File: src/rtl/time_counter.sv
// Time-of-day counter: 1 s prescaler plus hh:mm:ss kept natively in packed BCD, with per-field adjust.
// Optional auto-repeat of held adjust bits when TIME_COUNTER_AUTO_REPEAT_EN is defined.
module time_counter #(
  parameter int TICK_DIV      = 50_000_000,
  parameter int REPEAT_DELAY  = 25_000_000,
  parameter int REPEAT_PERIOD = 5_000_000
) (
  input  logic        Clk,
  input  logic        Reset_n,
  input  logic [2:0]  cnt_inc,
  input  logic [2:0]  cnt_dec,
  input  logic        run,
  output logic [23:0] Data,
  output logic        full_flag,
  output logic        sec_tick
);

  localparam int PW = $clog2(TICK_DIV);

  // Field 0 = seconds, 1 = minutes, 2 = hours; each is two BCD digits.
  logic [2:0][7:0] field_q, field_d, field_adj, field_tick, field_max;
  logic [PW-1:0]   presc_q, presc_d;
  logic [2:0]      inc_prev_q, dec_prev_q;
  logic            armed_q, armed_d;
  logic            full_q, full_d;
  logic            tick_q, tick_d;
  logic            tick;
  logic [2:0]      inc_rep, dec_rep;
  logic [2:0]      inc_step, dec_step, inc_eff, dec_eff;
  logic            adjust;
  logic            sec_wrap, min_wrap, midnight;

  function automatic logic [7:0] bcd_inc(input logic [7:0] v, input logic [7:0] vmax);
    logic [7:0] r;
    if (v == vmax)          r = 8'h00;
    else if (v[3:0] == 4'd9) r = {v[7:4] + 4'd1, 4'd0};
    else                    r = {v[7:4], v[3:0] + 4'd1};
    return r;
  endfunction

  function automatic logic [7:0] bcd_dec(input logic [7:0] v, input logic [7:0] vmax);
    logic [7:0] r;
    if (v == 8'h00)          r = vmax;
    else if (v[3:0] == 4'd0) r = {v[7:4] - 4'd1, 4'd9};
    else                     r = {v[7:4], v[3:0] - 4'd1};
    return r;
  endfunction

  assign field_max = {8'h23, 8'h59, 8'h59};
  assign tick      = (presc_q == PW'(TICK_DIV - 1));

`ifdef TIME_COUNTER_AUTO_REPEAT_EN
  localparam int RW = $clog2(REPEAT_DELAY + REPEAT_PERIOD + 1);
  logic [RW-1:0] rep_q, rep_d;
  logic          rep_fire;

  // Any change of the adjust inputs (or all released) restarts the hold count.
  always_comb begin
    rep_d    = '0;
    rep_fire = 1'b0;
    if (({cnt_inc, cnt_dec} == {inc_prev_q, dec_prev_q}) && (|{cnt_inc, cnt_dec})) begin
      rep_d = rep_q + RW'(1);
      if (rep_d == RW'(REPEAT_DELAY + REPEAT_PERIOD)) begin
        rep_fire = 1'b1;
        rep_d    = RW'(REPEAT_DELAY);
      end else if (rep_d == RW'(REPEAT_DELAY)) begin
        rep_fire = 1'b1;
      end
    end
  end

  always_ff @(posedge Clk or negedge Reset_n) begin
    if (!Reset_n) rep_q <= '0;
    else          rep_q <= rep_d;
  end

  assign inc_rep = rep_fire ? cnt_inc : 3'b000;
  assign dec_rep = rep_fire ? cnt_dec : 3'b000;
`else
  logic unused_repeat;
  assign unused_repeat = ^{REPEAT_DELAY, REPEAT_PERIOD};
  assign inc_rep       = 3'b000;
  assign dec_rep       = 3'b000;
`endif

  // The first edge after reset only loads the previous-value registers, so a held bit cannot step.
  assign inc_step = armed_q ? ((cnt_inc & ~inc_prev_q) | inc_rep) : 3'b000;
  assign dec_step = armed_q ? ((cnt_dec & ~dec_prev_q) | dec_rep) : 3'b000;
  assign inc_eff  = inc_step & ~dec_step;
  assign dec_eff  = dec_step & ~inc_step;
  assign adjust   = |{inc_eff, dec_eff};

  generate
    for (genvar gi = 0; gi < 3; gi++) begin : g_field
      assign field_adj[gi] = inc_eff[gi] ? bcd_inc(field_q[gi], field_max[gi]) :
                             dec_eff[gi] ? bcd_dec(field_q[gi], field_max[gi]) :
                             field_q[gi];
    end
  endgenerate

  assign sec_wrap = (field_q[0] == 8'h59);
  assign min_wrap = (field_q[1] == 8'h59);
  assign midnight = (field_q == {8'h23, 8'h59, 8'h59});

  always_comb begin
    field_tick[0] = bcd_inc(field_q[0], field_max[0]);
    field_tick[1] = sec_wrap ? bcd_inc(field_q[1], field_max[1]) : field_q[1];
    field_tick[2] = (sec_wrap && min_wrap) ? bcd_inc(field_q[2], field_max[2]) : field_q[2];
  end

  always_comb begin
    presc_d = tick ? '0 : presc_q + PW'(1);
    armed_d = 1'b1;
    tick_d  = tick;
    field_d = field_q;
    full_d  = 1'b0;
    // Adjust steps take priority; a coinciding tick is dropped.
    if (adjust) begin
      field_d = field_adj;
    end else if (tick && run) begin
      field_d = field_tick;
      full_d  = midnight;
    end
  end

  always_ff @(posedge Clk or negedge Reset_n) begin
    if (!Reset_n) begin
      presc_q    <= '0;
      inc_prev_q <= 3'b000;
      dec_prev_q <= 3'b000;
      armed_q    <= 1'b0;
      field_q    <= '0;
      full_q     <= 1'b0;
      tick_q     <= 1'b0;
    end else begin
      presc_q    <= presc_d;
      inc_prev_q <= cnt_inc;
      dec_prev_q <= cnt_dec;
      armed_q    <= armed_d;
      field_q    <= field_d;
      full_q     <= full_d;
      tick_q     <= tick_d;
    end
  end

  assign Data      = field_q;
  assign full_flag = full_q;
  assign sec_tick  = tick_q;

endmodule
File: config.mk
export PLATFORM = ihp-sg13g2
export DESIGN_NAME = time_counter
export DESIGN_NICKNAME = d
export VERILOG_FILES = /design/src/rtl/time_counter.sv
export SDC_FILE = /design/constraint.sdc
export NUM_CORES = 1
export LEC_CHECK = 0
export BUFFER_PORTS_ARGS = -buffer_cell sg13g2_buf_2
export CAP_MARGIN = 20
export CORE_MARGIN = 25
export CORE_UTILIZATION = 60
export DETAILED_ROUTE_END_ITERATION = 7
export GPL_ROUTABILITY_DRIVEN = 0
export PLACE_DENSITY = 0.93
export SLEW_MARGIN = 10
export SYNTH_ARGS = -nofsm -noshare
export SYNTH_HDL_FRONTEND = slang
export SYNTH_SLANG_ARGS = --single-unit
File: constraint.sdc
create_clock -name Clk -period 3.6 [get_ports Clk]
set_input_delay 0.18 -clock Clk [delete_from_list [all_inputs] [get_ports Clk]]
set_output_delay 0.18 -clock Clk [all_outputs]
set_load 0.1 [all_outputs]
==> results of run 1 <==
[registers in the layout, indices dropped and copies added, names as in the netlist]
register    flops
presc_q        26
sec_tick        1
inc_prev_q      3
full_flag       1
armed_q         1
Data           24
dec_prev_q      3
[metrics by stage]
step	cells	hold WS [ns]	setup slack [ns]	util, %
global placement	438	0.2693	1.750	65.77
floorplan	390	0.2122	1.694	-
detailed placement	438	0.2753	1.632	65.77
CTS	466	0.06333	1.619	70.99
finish	466	0.07931	1.619	70.99
global route	466	0.05199	1.416	70.99
[layout make-up]
cell class	count	area, um^2
inverter	20	110.7
fill	429	2874
timing repair buffer	70	624.2
sequential	59	2890
tie	1	7.258
clock inverter	5	27.22
clock buffer	17	391.9
multi-input combinational	294	2981
[power by group through the flow]
stage                     Sequential, mW  Clock, mW  Combinational, mW
final                               1.09      0.526              0.887
after global routing                1.10      0.562              0.950
after CTS                           1.09      0.533              0.887
after detailed placement            1.10          0              0.877
after global placement              1.10          0              0.856
after floorplan                     1.47          0              0.338
[worst register-to-register path, stage by stage, from the launching register on]
cell and delay (ns):
dfrbpq_1 0.25, nand2_1 0.13, nor3_1 0.30, nand4_1 0.29, nor4_2 0.31, a21oi_1 0.28, nor3_2 0.12, a21oi_1 0.05
o21ai_1 0.11
[logic make-up after synthesis]
group | Yosys count
compound gates | 82
buf+inv | 36
flops | 59
xor+xnor | 35
mux | 1
other cells | 1
simple gates | 176
[synth_stat cells, drive strengths merged (2+ instances only)]
library cell  instances  share of area (%)
buf                  16                3.1
or3                   2               0.41
nor2b                 8                1.2
o21ai                40                5.9
and2                  5               0.73
a221oi                2               0.47
or4                   4               0.94
nor3                 18                2.8
nor2                 34                4.0
inv                  20                1.8
nand3                22                3.2
and4                  4               0.97
a22oi                 9                1.6
nor4                 13                2.6
xnor2                21                4.9
and3                  5                1.0
nand2b               17                2.5
nand4                16                2.8
a21oi                25                3.8
xor2                 14                3.3
dfrbpq               59                 47
nand2                26                3.2
a21o                  6                1.3
[layout by cell type, fill, tap and decap left out, drive strengths merged, types with 4 or more instances in the layout]
cell type    instances
o21ai               40
or4                  4
xor2                14
buf                 81
a22oi                9
nor4                13
nor2                34
nand3               22
and3                 5
nand4               16
nor2b                8
dfrbpq              59
and4                 4
and2                 5
inv                 25
nand2               26
nor3                18
xnor2               21
nand2b              17
a21o                 6
a21oi               25
dlygate4sd3          6
[worst max-delay path by stage]
stage	slack (ns)	endpoint	from	cells past startpoint
2_1_floorplan	1.69	Data[14]$_DFFE_PN0P_	Data[0]$_DFFE_PN0P_	10
3_3_place_gp	1.75	Data[14]$_DFFE_PN0P_	Data[3]$_DFFE_PN0P_	8
3_5_place_dp	1.63	Data[15]$_DFFE_PN0P_	Data[3]$_DFFE_PN0P_	8
4_1_cts	1.62	Data[15]$_DFFE_PN0P_	Data[3]$_DFFE_PN0P_	8
5_1_grt	1.42	Data[15]$_DFFE_PN0P_	Data[3]$_DFFE_PN0P_	8
6_report	1.62	Data[15]$_DFFE_PN0P_	Data[3]$_DFFE_PN0P_	8
[metal layers]
metal,GRT usage (%),vias to the layer above,wire length [um]
Metal1,-,1571,-
Metal2,18.17,1421,6012
Metal3,9.274,167,4325
Metal4,0.09686,0,719
Metal5,0,-,0
[what timing repair did]
action | in CTS | in global routing
hold buffers | 6 | 0
endpoints found under the hold margin | 6 | 0
setup buffers | 0 | 0
==> impl_metrics.tcl, run 1 <==
set metrics [dict create \
    syn_nets 399 \
    nets 472 \
    grt_overflow 0 \
    cts_resized 0 \
    synth_compound_area_share_pct 12.94 \
    fin_worst_skew_ns 0.004581 \
    synth-seq-cells 59 \
    syn-mean-instance-area_um2 15.86 \
    tap-cell-count 0 \
    grt.total_usage_pct 6.624 \
    grt_antenna_before_repair 0 \
    cp.arrival_ns 2.17 \
    worstPathCellList "nand2_1 -> nor3_1 -> nand4_1 -> nor4_2 -> a21oi_1 -> nor3_2 -> a21oi_1 -> o21ai_1" \
    grt_pass1_wl_um 17860 \
    status "finished, violations left" \
    synth.distinct_cells 37 \
    violations "max-fanout violations" \
    cp_slowest_cell "nor4_2" \
    hold_viol_final 0 \
    max_stage_delay_ns 0.31 \
    pwr-share-seq_pct 43.6 \
    rrSetupSlack_ns 1.62 \
    synth_comb_area_leader "simple AND/OR/NAND/NOR gates" \
    crit_buf_inv 0 \
    comb_power_share_pct 35.4 \
    clockPowerShare_pct 21.0 \
    dieArea_um2 22960 \
    vias_per_cell 6.779 \
    synthSimpleGateAreaFrac_pct 26.76 \
    cts_buffers 17 \
    cpLargestDelayFamily "simple AND/OR/NAND/NOR gates" \
    grt_max_degree 17 \
    swShare_pct 36.78 \
    io_buffers 34 \
    drv_fanout 1 \
    rows 26 \
    end_kind "flop" \
    yosys_warnings 1 \
    crit_type "flop to flop" \
    ys.flop_type "dfrbpq_1" \
    first_pass_iters 5 \
    synth-xor-area-share_pct 8.216 \
    place_hpwl_um 8107 \
    root_buffer "buf_4" \
    clk_latency_ns 0.33 \
    synth_area_um2 6183 \
    ir_drop_mv 2.682 \
    synthesis.instances 390 \
    maxSlewHeadroom_pct 81.00 \
    r2r-start "Data[3]$_DFFE_PN0P_" \
    placed_cell_area_um2 6516 \
    num_io_pins 35 \
    critPathRequiredTime_ns 3.79 \
    cp-start-kind "flop" \
    p_int_mw 1.583 \
    via_count 3159 \
    wl_per_cell_um 23.73 \
    fin_crit_sh_pct 55.02 \
    drc 0 \
    initial_core_util_pct 62.42 \
    rsz0062_at_grt "false" \
    cts_max_path_buffers 2 \
    tns_ns 0 \
    first_global_vias 2887 \
    fp.dieH_um 151.5 \
    reg2reg_depth 8 \
    crit_fanout 8 \
    core_um2 9907 \
    cts_tree "done" \
    fin_area_um2 7033 \
    power_mw 2.505 \
    tightest_slew_ns 0.4764 \
    final_max_slew_viol_count 0 \
    maxCapViolations 0 \
    synthMuxAreaShare_pct 0.2934 \
    reg2reg_to "Data[15]$_DFFE_PN0P_" \
    routed_wirelength_um 11060 \
    antennaDiodeCount 0 \
    p_per_area_nw_per_um2 356.2 \
    p_switching_mw 0.9213 \
    ant_nets 0 \
    die-width_um 151.5 \
    fin_crit_ns 1.981 \
    htreeDepth 4 \
    leakagePower_nw 229.0 \
    cpMostUsedCell "a21oi_1" \
    seq_area_frac_synth_pct 46.75 \
    cts.reportedPaths.clkPinSlew_ns 0.03 \
    area_growth_pct 13.73 \
    drive_gt1_share_pct 13.09 \
    clock_sinks 59 \
    setup_viol 0 \
    hold_path.class "input port to async pin" \
    drtIter0Drc 365 \
    max_freq_mhz 504.9 \
]
(Power assumes the default switching activity.)
==> run 2, diff against run 1 <==
--- a/config.mk
+++ b/config.mk
@@ -5,13 +5,14 @@
 export SDC_FILE = /design/constraint.sdc
 export NUM_CORES = 1
 export LEC_CHECK = 0
+export ABC_AREA = 1
 export BUFFER_PORTS_ARGS = -buffer_cell sg13g2_buf_2
 export CAP_MARGIN = 20
 export CORE_MARGIN = 25
-export CORE_UTILIZATION = 60
+export CORE_UTILIZATION = 53
 export DETAILED_ROUTE_END_ITERATION = 7
 export GPL_ROUTABILITY_DRIVEN = 0
-export PLACE_DENSITY = 0.93
+export PLACE_DENSITY = 0.88
 export SLEW_MARGIN = 10
 export SYNTH_ARGS = -nofsm -noshare
 export SYNTH_HDL_FRONTEND = slang
==> constraint.sdc (replaced) <==
create_clock -name Clk -period 1.8 [get_ports Clk]
set_input_delay 0.09 -clock Clk [delete_from_list [all_inputs] [get_ports Clk]]
set_output_delay 0.09 -clock Clk [all_outputs]
set_load 0.1 [all_outputs]
==> run 2 against run 1 <==
Flip-flop and latch count stayed put. Clock power grew 120%. Largest power group unchanged. Combinational power increased by 110%. The run still ends with max-fanout violations unresolved. Critical path type unchanged. Sequential power rose by 110%. First-iteration DRC count decreased by 35%. Cell area fell by 0.67%. Register-to-register slack worse by 1.6 ns.
==> impl_metrics.tcl, run 2 <==
set metrics [dict create \
    fin_worst_skew_ns 0.008038 \
    core_um2 10630 \
    tns_ns 0 \
    seq_area_frac_synth_pct 49.78 \
    first_pass_iters 4 \
    maxCapViolations 0 \
    end_kind "flop" \
    root_buffer "buf_4" \
    worstHoldStart "cnt_dec[0]" \
    pwr-share-seq_pct 43.5 \
    via_count 2873 \
    final_common_cell "inv_1" \
    antennaDiodeCount 0 \
    holdPathEnd "dec_prev_q[0]$_DFF_PN0_" \
    synth_common_cells "inv_1, dfrbpq_1, nor2_1, nand2_1, xnor2_1" \
    fin_crit_sh_pct 98.39 \
    comb_power_share_pct 34.7 \
    clk_latency_ns 0.33 \
    reg2reg_depth 13 \
    violations "max-fanout violations" \
    ir_drop_mv 5.196 \
    setup_viol 0 \
    die-width_um 154.7 \
    max_freq_mhz 564.6 \
    synth_area_um2 5806 \
    io_buffers 34 \
    p_int_mw 3.294 \
    grt_antenna_before_repair 0 \
    maxSlewHeadroom_pct 89.38 \
    r2r-start "presc_q[2]$_DFF_PN0_" \
    initial_core_util_pct 54.62 \
    final_cells 494 \
    post-route-util_pct 65.71 \
    tightest_slew_ns 0.2664 \
    rrSetupSlack_ns 0.03 \
    status "finished, violations left" \
    syn-mean-instance-area_um2 14.77 \
    grtUsagemetal2_pct 16.88 \
    post-place-ws_ns 0.1049 \
    place_hpwl_um 7637 \
    largest_register_ffs 26 \
    synth-seq-cells 59 \
    drive_gt1_share_pct 14.17 \
    grt.metal4_usage_pct 0.03814 \
    p_switching_mw 1.946 \
    cp-start-kind "flop" \
    hold_path.class "input port to flop" \
    hold_viol_final 0 \
    yosys_warnings 1 \
    htreeDepth 4 \
    ant_nets 0 \
    crit_type "flop to flop" \
    ys.flop_type "dfrbpq_1" \
    nets 490 \
    drtIter0Drc 237 \
    synth_most_common_cell "inv_1" \
    clock_sinks 59 \
    grt.busiest_layer "Metal2" \
    fp.dieH_um 154.7 \
    hold_slack_ns 0.2374 \
    place_inst 446 \
    layout_common_cells "inv_1, dfrbpq_1, nor2_1" \
    cts_tree "done" \
    final_max_slew_viol_count 0 \
    worst_slack_ns 0.02896 \
    fin_crit_ns 1.771 \
    dieArea_um2 23920 \
    drv_fanout 1 \
    synth.distinct_cells 26 \
    vias_per_cell 5.816 \
    cts.reportedPaths.clkPinSlew_ns 0.03 \
    syn_nets 402 \
    top_register "presc_q" \
    crit_fanout 5 \
    routed_wirelength_um 10410 \
    cts_buffers 17 \
    p_per_area_nw_per_um2 750.2 \
    reg2reg_to "presc_q[25]$_DFF_PN0_" \
    synth_top_area_cell "dfrbpq_1" \
    whs_path_depth 2 \
    tap-cell-count 0 \
    leakagePower_nw 268.7 \
    use_metal3_pct 9.132 \
    drc 0 \
    grt.total_usage_pct 6.284 \
    nFillCells 520 \
    grt_pass1_wl_um 17270 \
    clockPowerShare_pct 21.8 \
    first_global_vias 2824 \
    grt_overflow 0 \
    swShare_pct 37.13 \
    wl_per_cell_um 21.08 \
    synth_area_leaders "dfrbpq_1, xnor2_1, nor2_1, nand2_1, inv_1" \
    critPathRequiredTime_ns 2.02 \
    num_io_pins 35 \
    grt_max_degree 17 \
    cp.arrival_ns 1.99 \
    rows 27 \
    cts_max_path_buffers 2 \
    yosysTopAreaCellShare_pct 49.78 \
    synthesis.instances 393 \
    area_growth_pct 20.31 \
]
[run 2: changes by cell type after synthesis, moves of 6 or more]
| cell | delta |
|---|---|
| nor2_1 | +17 |
| nand2b_1 | -8 |
| inv_1 | +42 |
| buf_1 | -9 |
| o21ai_1 | -16 |
| xor2_1 | -12 |
| nand2_1 | +24 |
| nand4_1 | -6 |
| xnor2_1 | +7 |
| nand3b_1 | +7 |
[run 2: worst max-delay path by stage]
stage                         startpoint                     to  slack [ns]  cells past startpoint
floorplan           presc_q[0]$_DFF_PN0_  presc_q[25]$_DFF_PN0_      -0.008                     12
global placement     Data[0]$_DFFE_PN0P_   Data[23]$_DFFE_PN0P_        0.18                     12
detailed placement  presc_q[0]$_DFF_PN0_  presc_q[25]$_DFF_PN0_        0.10                     12
CTS                  Data[3]$_DFFE_PN0P_   Data[23]$_DFFE_PN0P_        0.08                     12
global route        presc_q[2]$_DFF_PN0_  presc_q[25]$_DFF_PN0_       -0.08                     13
finish              presc_q[2]$_DFF_PN0_  presc_q[25]$_DFF_PN0_        0.03                     13
[run 2: area by class of cell]
class	count	area, um^2	area share [%]
clock buffers	27	464.5	6.649
clock inverters	5	27.22	0.3896
inverters	61	332.0	4.753
multi-input cells	271	2611	37.38
flip-flops and latches	59	2898	41.48
tie cells	1	7.258	0.1039
repair buffers	70	645.9	9.247
[run 2: power groups by stage]
stage / Clock, mW / Combinational (mW) / Sequential (mW)
3_3_place_gp: 0 / 1.75 / 2.28
4_1_cts: 1.16 / 1.81 / 2.28
3_5_place_dp: 0 / 1.79 / 2.29
5_1_grt: 1.23 / 1.96 / 2.32
2_1_floorplan: 0 / 0.646 / 3.04
6_report: 1.14 / 1.82 / 2.28
[run 2: stage by stage]
| step | power [mW] | instance area (um^2) |
|---|---|---|
| after floorplan | 3.690 | 5810 |
| after global placement | 4.031 | 6254 |
| after detailed placement | 4.080 | 6254 |
| after CTS | 5.247 | 6877 |
| after global routing | 5.505 | 6985 |
| final | 5.240 | 6985 |
[run 2: layer usage]
| layer | up-vias | routed length [um] |
|---|---|---|
| Metal5 | - | 5 |
| Metal3 | 73 | 4217 |
| Metal2 | 1268 | 5847 |
| Metal1 | 1530 | - |
| Metal4 | 2 | 343 |
[run 2: logic make-up (layout without fill, tap and decap cells)]
kind of cell	after synthesis	count (layout)	share of synthesized area (%)
AO/OA/AOI/OAI	51	51	8.154
AND/OR/NAND/NOR	189	189	28.25
multiplexers	1	1	0.3125
buffers and inverters	62	163	5.875
other	1	1	0.1250
flip-flops	59	59	49.78
XOR/XNOR	30	30	7.500
[run 2: critical path: stages, from the launching register on]
cell      delay (ns)
dfrbpq_2        0.19
inv_1           0.05
nor3_2          0.11
nand4_1         0.10
buf_2           0.11
nor3_2          0.09
nand3_1         0.16
nor3_2          0.11
nand3_1         0.17
nor3_2          0.24
buf_2           0.14
nand4_1         0.09
nand2_1         0.07
nor2_2          0.03
[run 2: timing repair]
| action | in CTS | in global routing |
|---|---|---|
| setup buffers | 0 | 8 |
| hold buffers | 8 | 0 |
| hold endpoints to repair | 9 | 0 |
| endpoints found under the setup margin | 0 | 14 |
| gates resized for setup | 0 | 9 |
==> run 3, diff against run 2 <==
--- a/config.mk
+++ b/config.mk
@@ -8,8 +8,11 @@
 export ABC_AREA = 1
 export BUFFER_PORTS_ARGS = -buffer_cell sg13g2_buf_2
 export CAP_MARGIN = 20
+export CELL_PAD_IN_SITES_DETAIL_PLACEMENT = 0
+export CELL_PAD_IN_SITES_GLOBAL_PLACEMENT = 1
 export CORE_MARGIN = 25
-export CORE_UTILIZATION = 53
+export CORE_UTILIZATION = 42
+export CTS_CLUSTER_DIAMETER = 200
 export DETAILED_ROUTE_END_ITERATION = 7
 export GPL_ROUTABILITY_DRIVEN = 0
 export PLACE_DENSITY = 0.88
==> run 3 against run 2 <==
The run still ends with max-fanout violations unresolved. Clock power hardly changed. First-iteration DRC count down 25%. Clock skew is 0.0036 ns lower. Critical path depth is the same. Global-route usage shrank 1.3 points. Via count is 3.0% lower. Flip-flop and latch count did not move. Non-clock buffer count is 2 lower. Register-to-register slack gained 0.15 ns. Routed wire length decreased by 4.5%. Cell area down 0.60%. Highest routed layer is now Metal4.
==> impl_metrics.tcl, run 3 (synthesis results as in run 2) <==
set metrics [dict create \
    status "finished, violations left" \
    violations "max-fanout violations" \
    io_buffers 34 \
    cts_buffers 17 \
    fp.dieH_um 167.6 \
    place_inst 451 \
    first_pass_iters 5 \
    layout_common_cells "inv_1, dfrbpq_1, nor2_1" \
    reg2reg_depth 13 \
    fin_area_um2 6944 \
    cp.arrival_ns 1.84 \
    hold_slack_ns 0.2331 \
    tns_ns 0 \
    p_per_area_nw_per_um2 750.3 \
    root_buffer "buf_4" \
    r2r-start "presc_q[0]$_DFF_PN0_" \
    grt_max_degree 17 \
    num_io_pins 35 \
    post-route-util_pct 52.28 \
    ir_drop_mv 12.23 \
    rows 30 \
    final_cells 492 \
    via_count 2786 \
    tap-cell-count 0 \
    post-place-ws_ns 0.1135 \
    hold_viol_final 0 \
    initial_core_util_pct 43.72 \
    maxSlewHeadroom_pct 90.55 \
    ant_nets 0 \
    drtIter0Drc 178 \
    tightest_slew_ns 0.2371 \
    top_register "presc_q" \
    htreeDepth 4 \
    die-width_um 167.6 \
    drv_fanout 1 \
    setup_viol 0 \
    drc 0 \
    fin_crit_ns 1.623 \
    leakagePower_nw 431.4 \
    nets 488 \
    cts_max_path_buffers 2 \
    fin_worst_skew_ns 0.004458 \
    area_growth_pct 19.59 \
    end_kind "flop" \
    maxCapViolations 0 \
    critPathRequiredTime_ns 2.01 \
    max_freq_mhz 616.2 \
    place_hpwl_um 7601 \
    worstHoldStart "cnt_dec[1]" \
    wl_metal3_um 4465 \
    cts_tree "done" \
    cts.reportedPaths.clkPinSlew_ns 0.03 \
    grt_antenna_before_repair 0 \
    antennaDiodeCount 0 \
    final_max_slew_viol_count 0 \
    worst_slack_ns 0.1771 \
    core_um2 13280 \
    route.metal4.wl_um 164 \
    routed_wirelength_um 9944 \
    fin_crit_sh_pct 90.16 \
    power_mw 5.210 \
    final_common_cell "inv_1" \
    placed_cell_area_um2 6291 \
    largest_register_ffs 26 \
    first_global_vias 2909 \
    drive_gt1_share_pct 13.01 \
    clock_sinks 59 \
    dieArea_um2 28080 \
    grt_pass1_wl_um 16550 \
    cp-start-kind "flop" \
    clk_latency_ns 0.33 \
    crit_type "flop to flop" \
    grt.total_usage_pct 5.018 \
    reg2reg_to "presc_q[25]$_DFF_PN0_" \
    grt_overflow 0 \
    whs_path_depth 2 \
    hold_path.class "input port to flop" \
    rrSetupSlack_ns 0.18 \
    vias_per_cell 5.663 \
    holdPathEnd "dec_prev_q[1]$_DFF_PN0_" \
    wl_per_cell_um 20.21 \
    crit_fanout 6 \
    metal2Wirelength_um 5314 \
]
==> run 3: worst max path at each step <==
stage                               from                    end  depth (start not counted)
floorplan           presc_q[0]$_DFF_PN0_  presc_q[25]$_DFF_PN0_                         12
global placement     Data[0]$_DFFE_PN0P_   Data[15]$_DFFE_PN0P_                         13
detailed placement   Data[0]$_DFFE_PN0P_   Data[15]$_DFFE_PN0P_                         13
CTS                  Data[0]$_DFFE_PN0P_   Data[15]$_DFFE_PN0P_                         13
global route        presc_q[0]$_DFF_PN0_   Data[23]$_DFFE_PN0P_                         13
finish              presc_q[0]$_DFF_PN0_  presc_q[25]$_DFF_PN0_                         13
==> run 3: power breakdown <==
group | switching [mW] | internal, mW
combinational | 1.33 | 0.463
sequential | 0.187 | 2.09
clock | 0.402 | 0.739
==> run 3: final cells by class <==
cell class	instances	area, um^2
Clock buffer	27	464.5
Clock inverter	5	27.22
Fill cell	762	6338
Inverter	61	332.0
Multi-Input combinational cell	271	2589
Sequential cell	59	2894
Tie cell	1	7.258
Timing Repair Buffer	68	629.6
==> run 3: layer usage <==
layer	global-route usage (%)	vias to the layer above	share of wire [%]
Metal2	11.99	1226	53
Metal3	8.449	40	45
Metal4	0	0	1.6
Metal5	0	-	0
Metal1	-	1520	-
==> run 3: repair_timing <==
action                                 in CTS  in global routing
setup buffers                               0                  1
resized for setup                           0                  3
endpoints found under the hold margin      10                  0
setup endpoints to repair                   0                 15
hold buffers                                8                  0
==> run 3: critical path: stages, from the launching register on <==
cell,delay [ns]
dfrbpq_1,0.21
nand2_2,0.09
nor3_2,0.11
nand4_1,0.11
buf_2,0.11
nor3_2,0.08
nand3_1,0.12
nor3_2,0.10
nand3_1,0.13
nor3_2,0.18
nand2_1,0.10
nor2_1,0.07
nor2_1,0.05
nor2_2,0.05
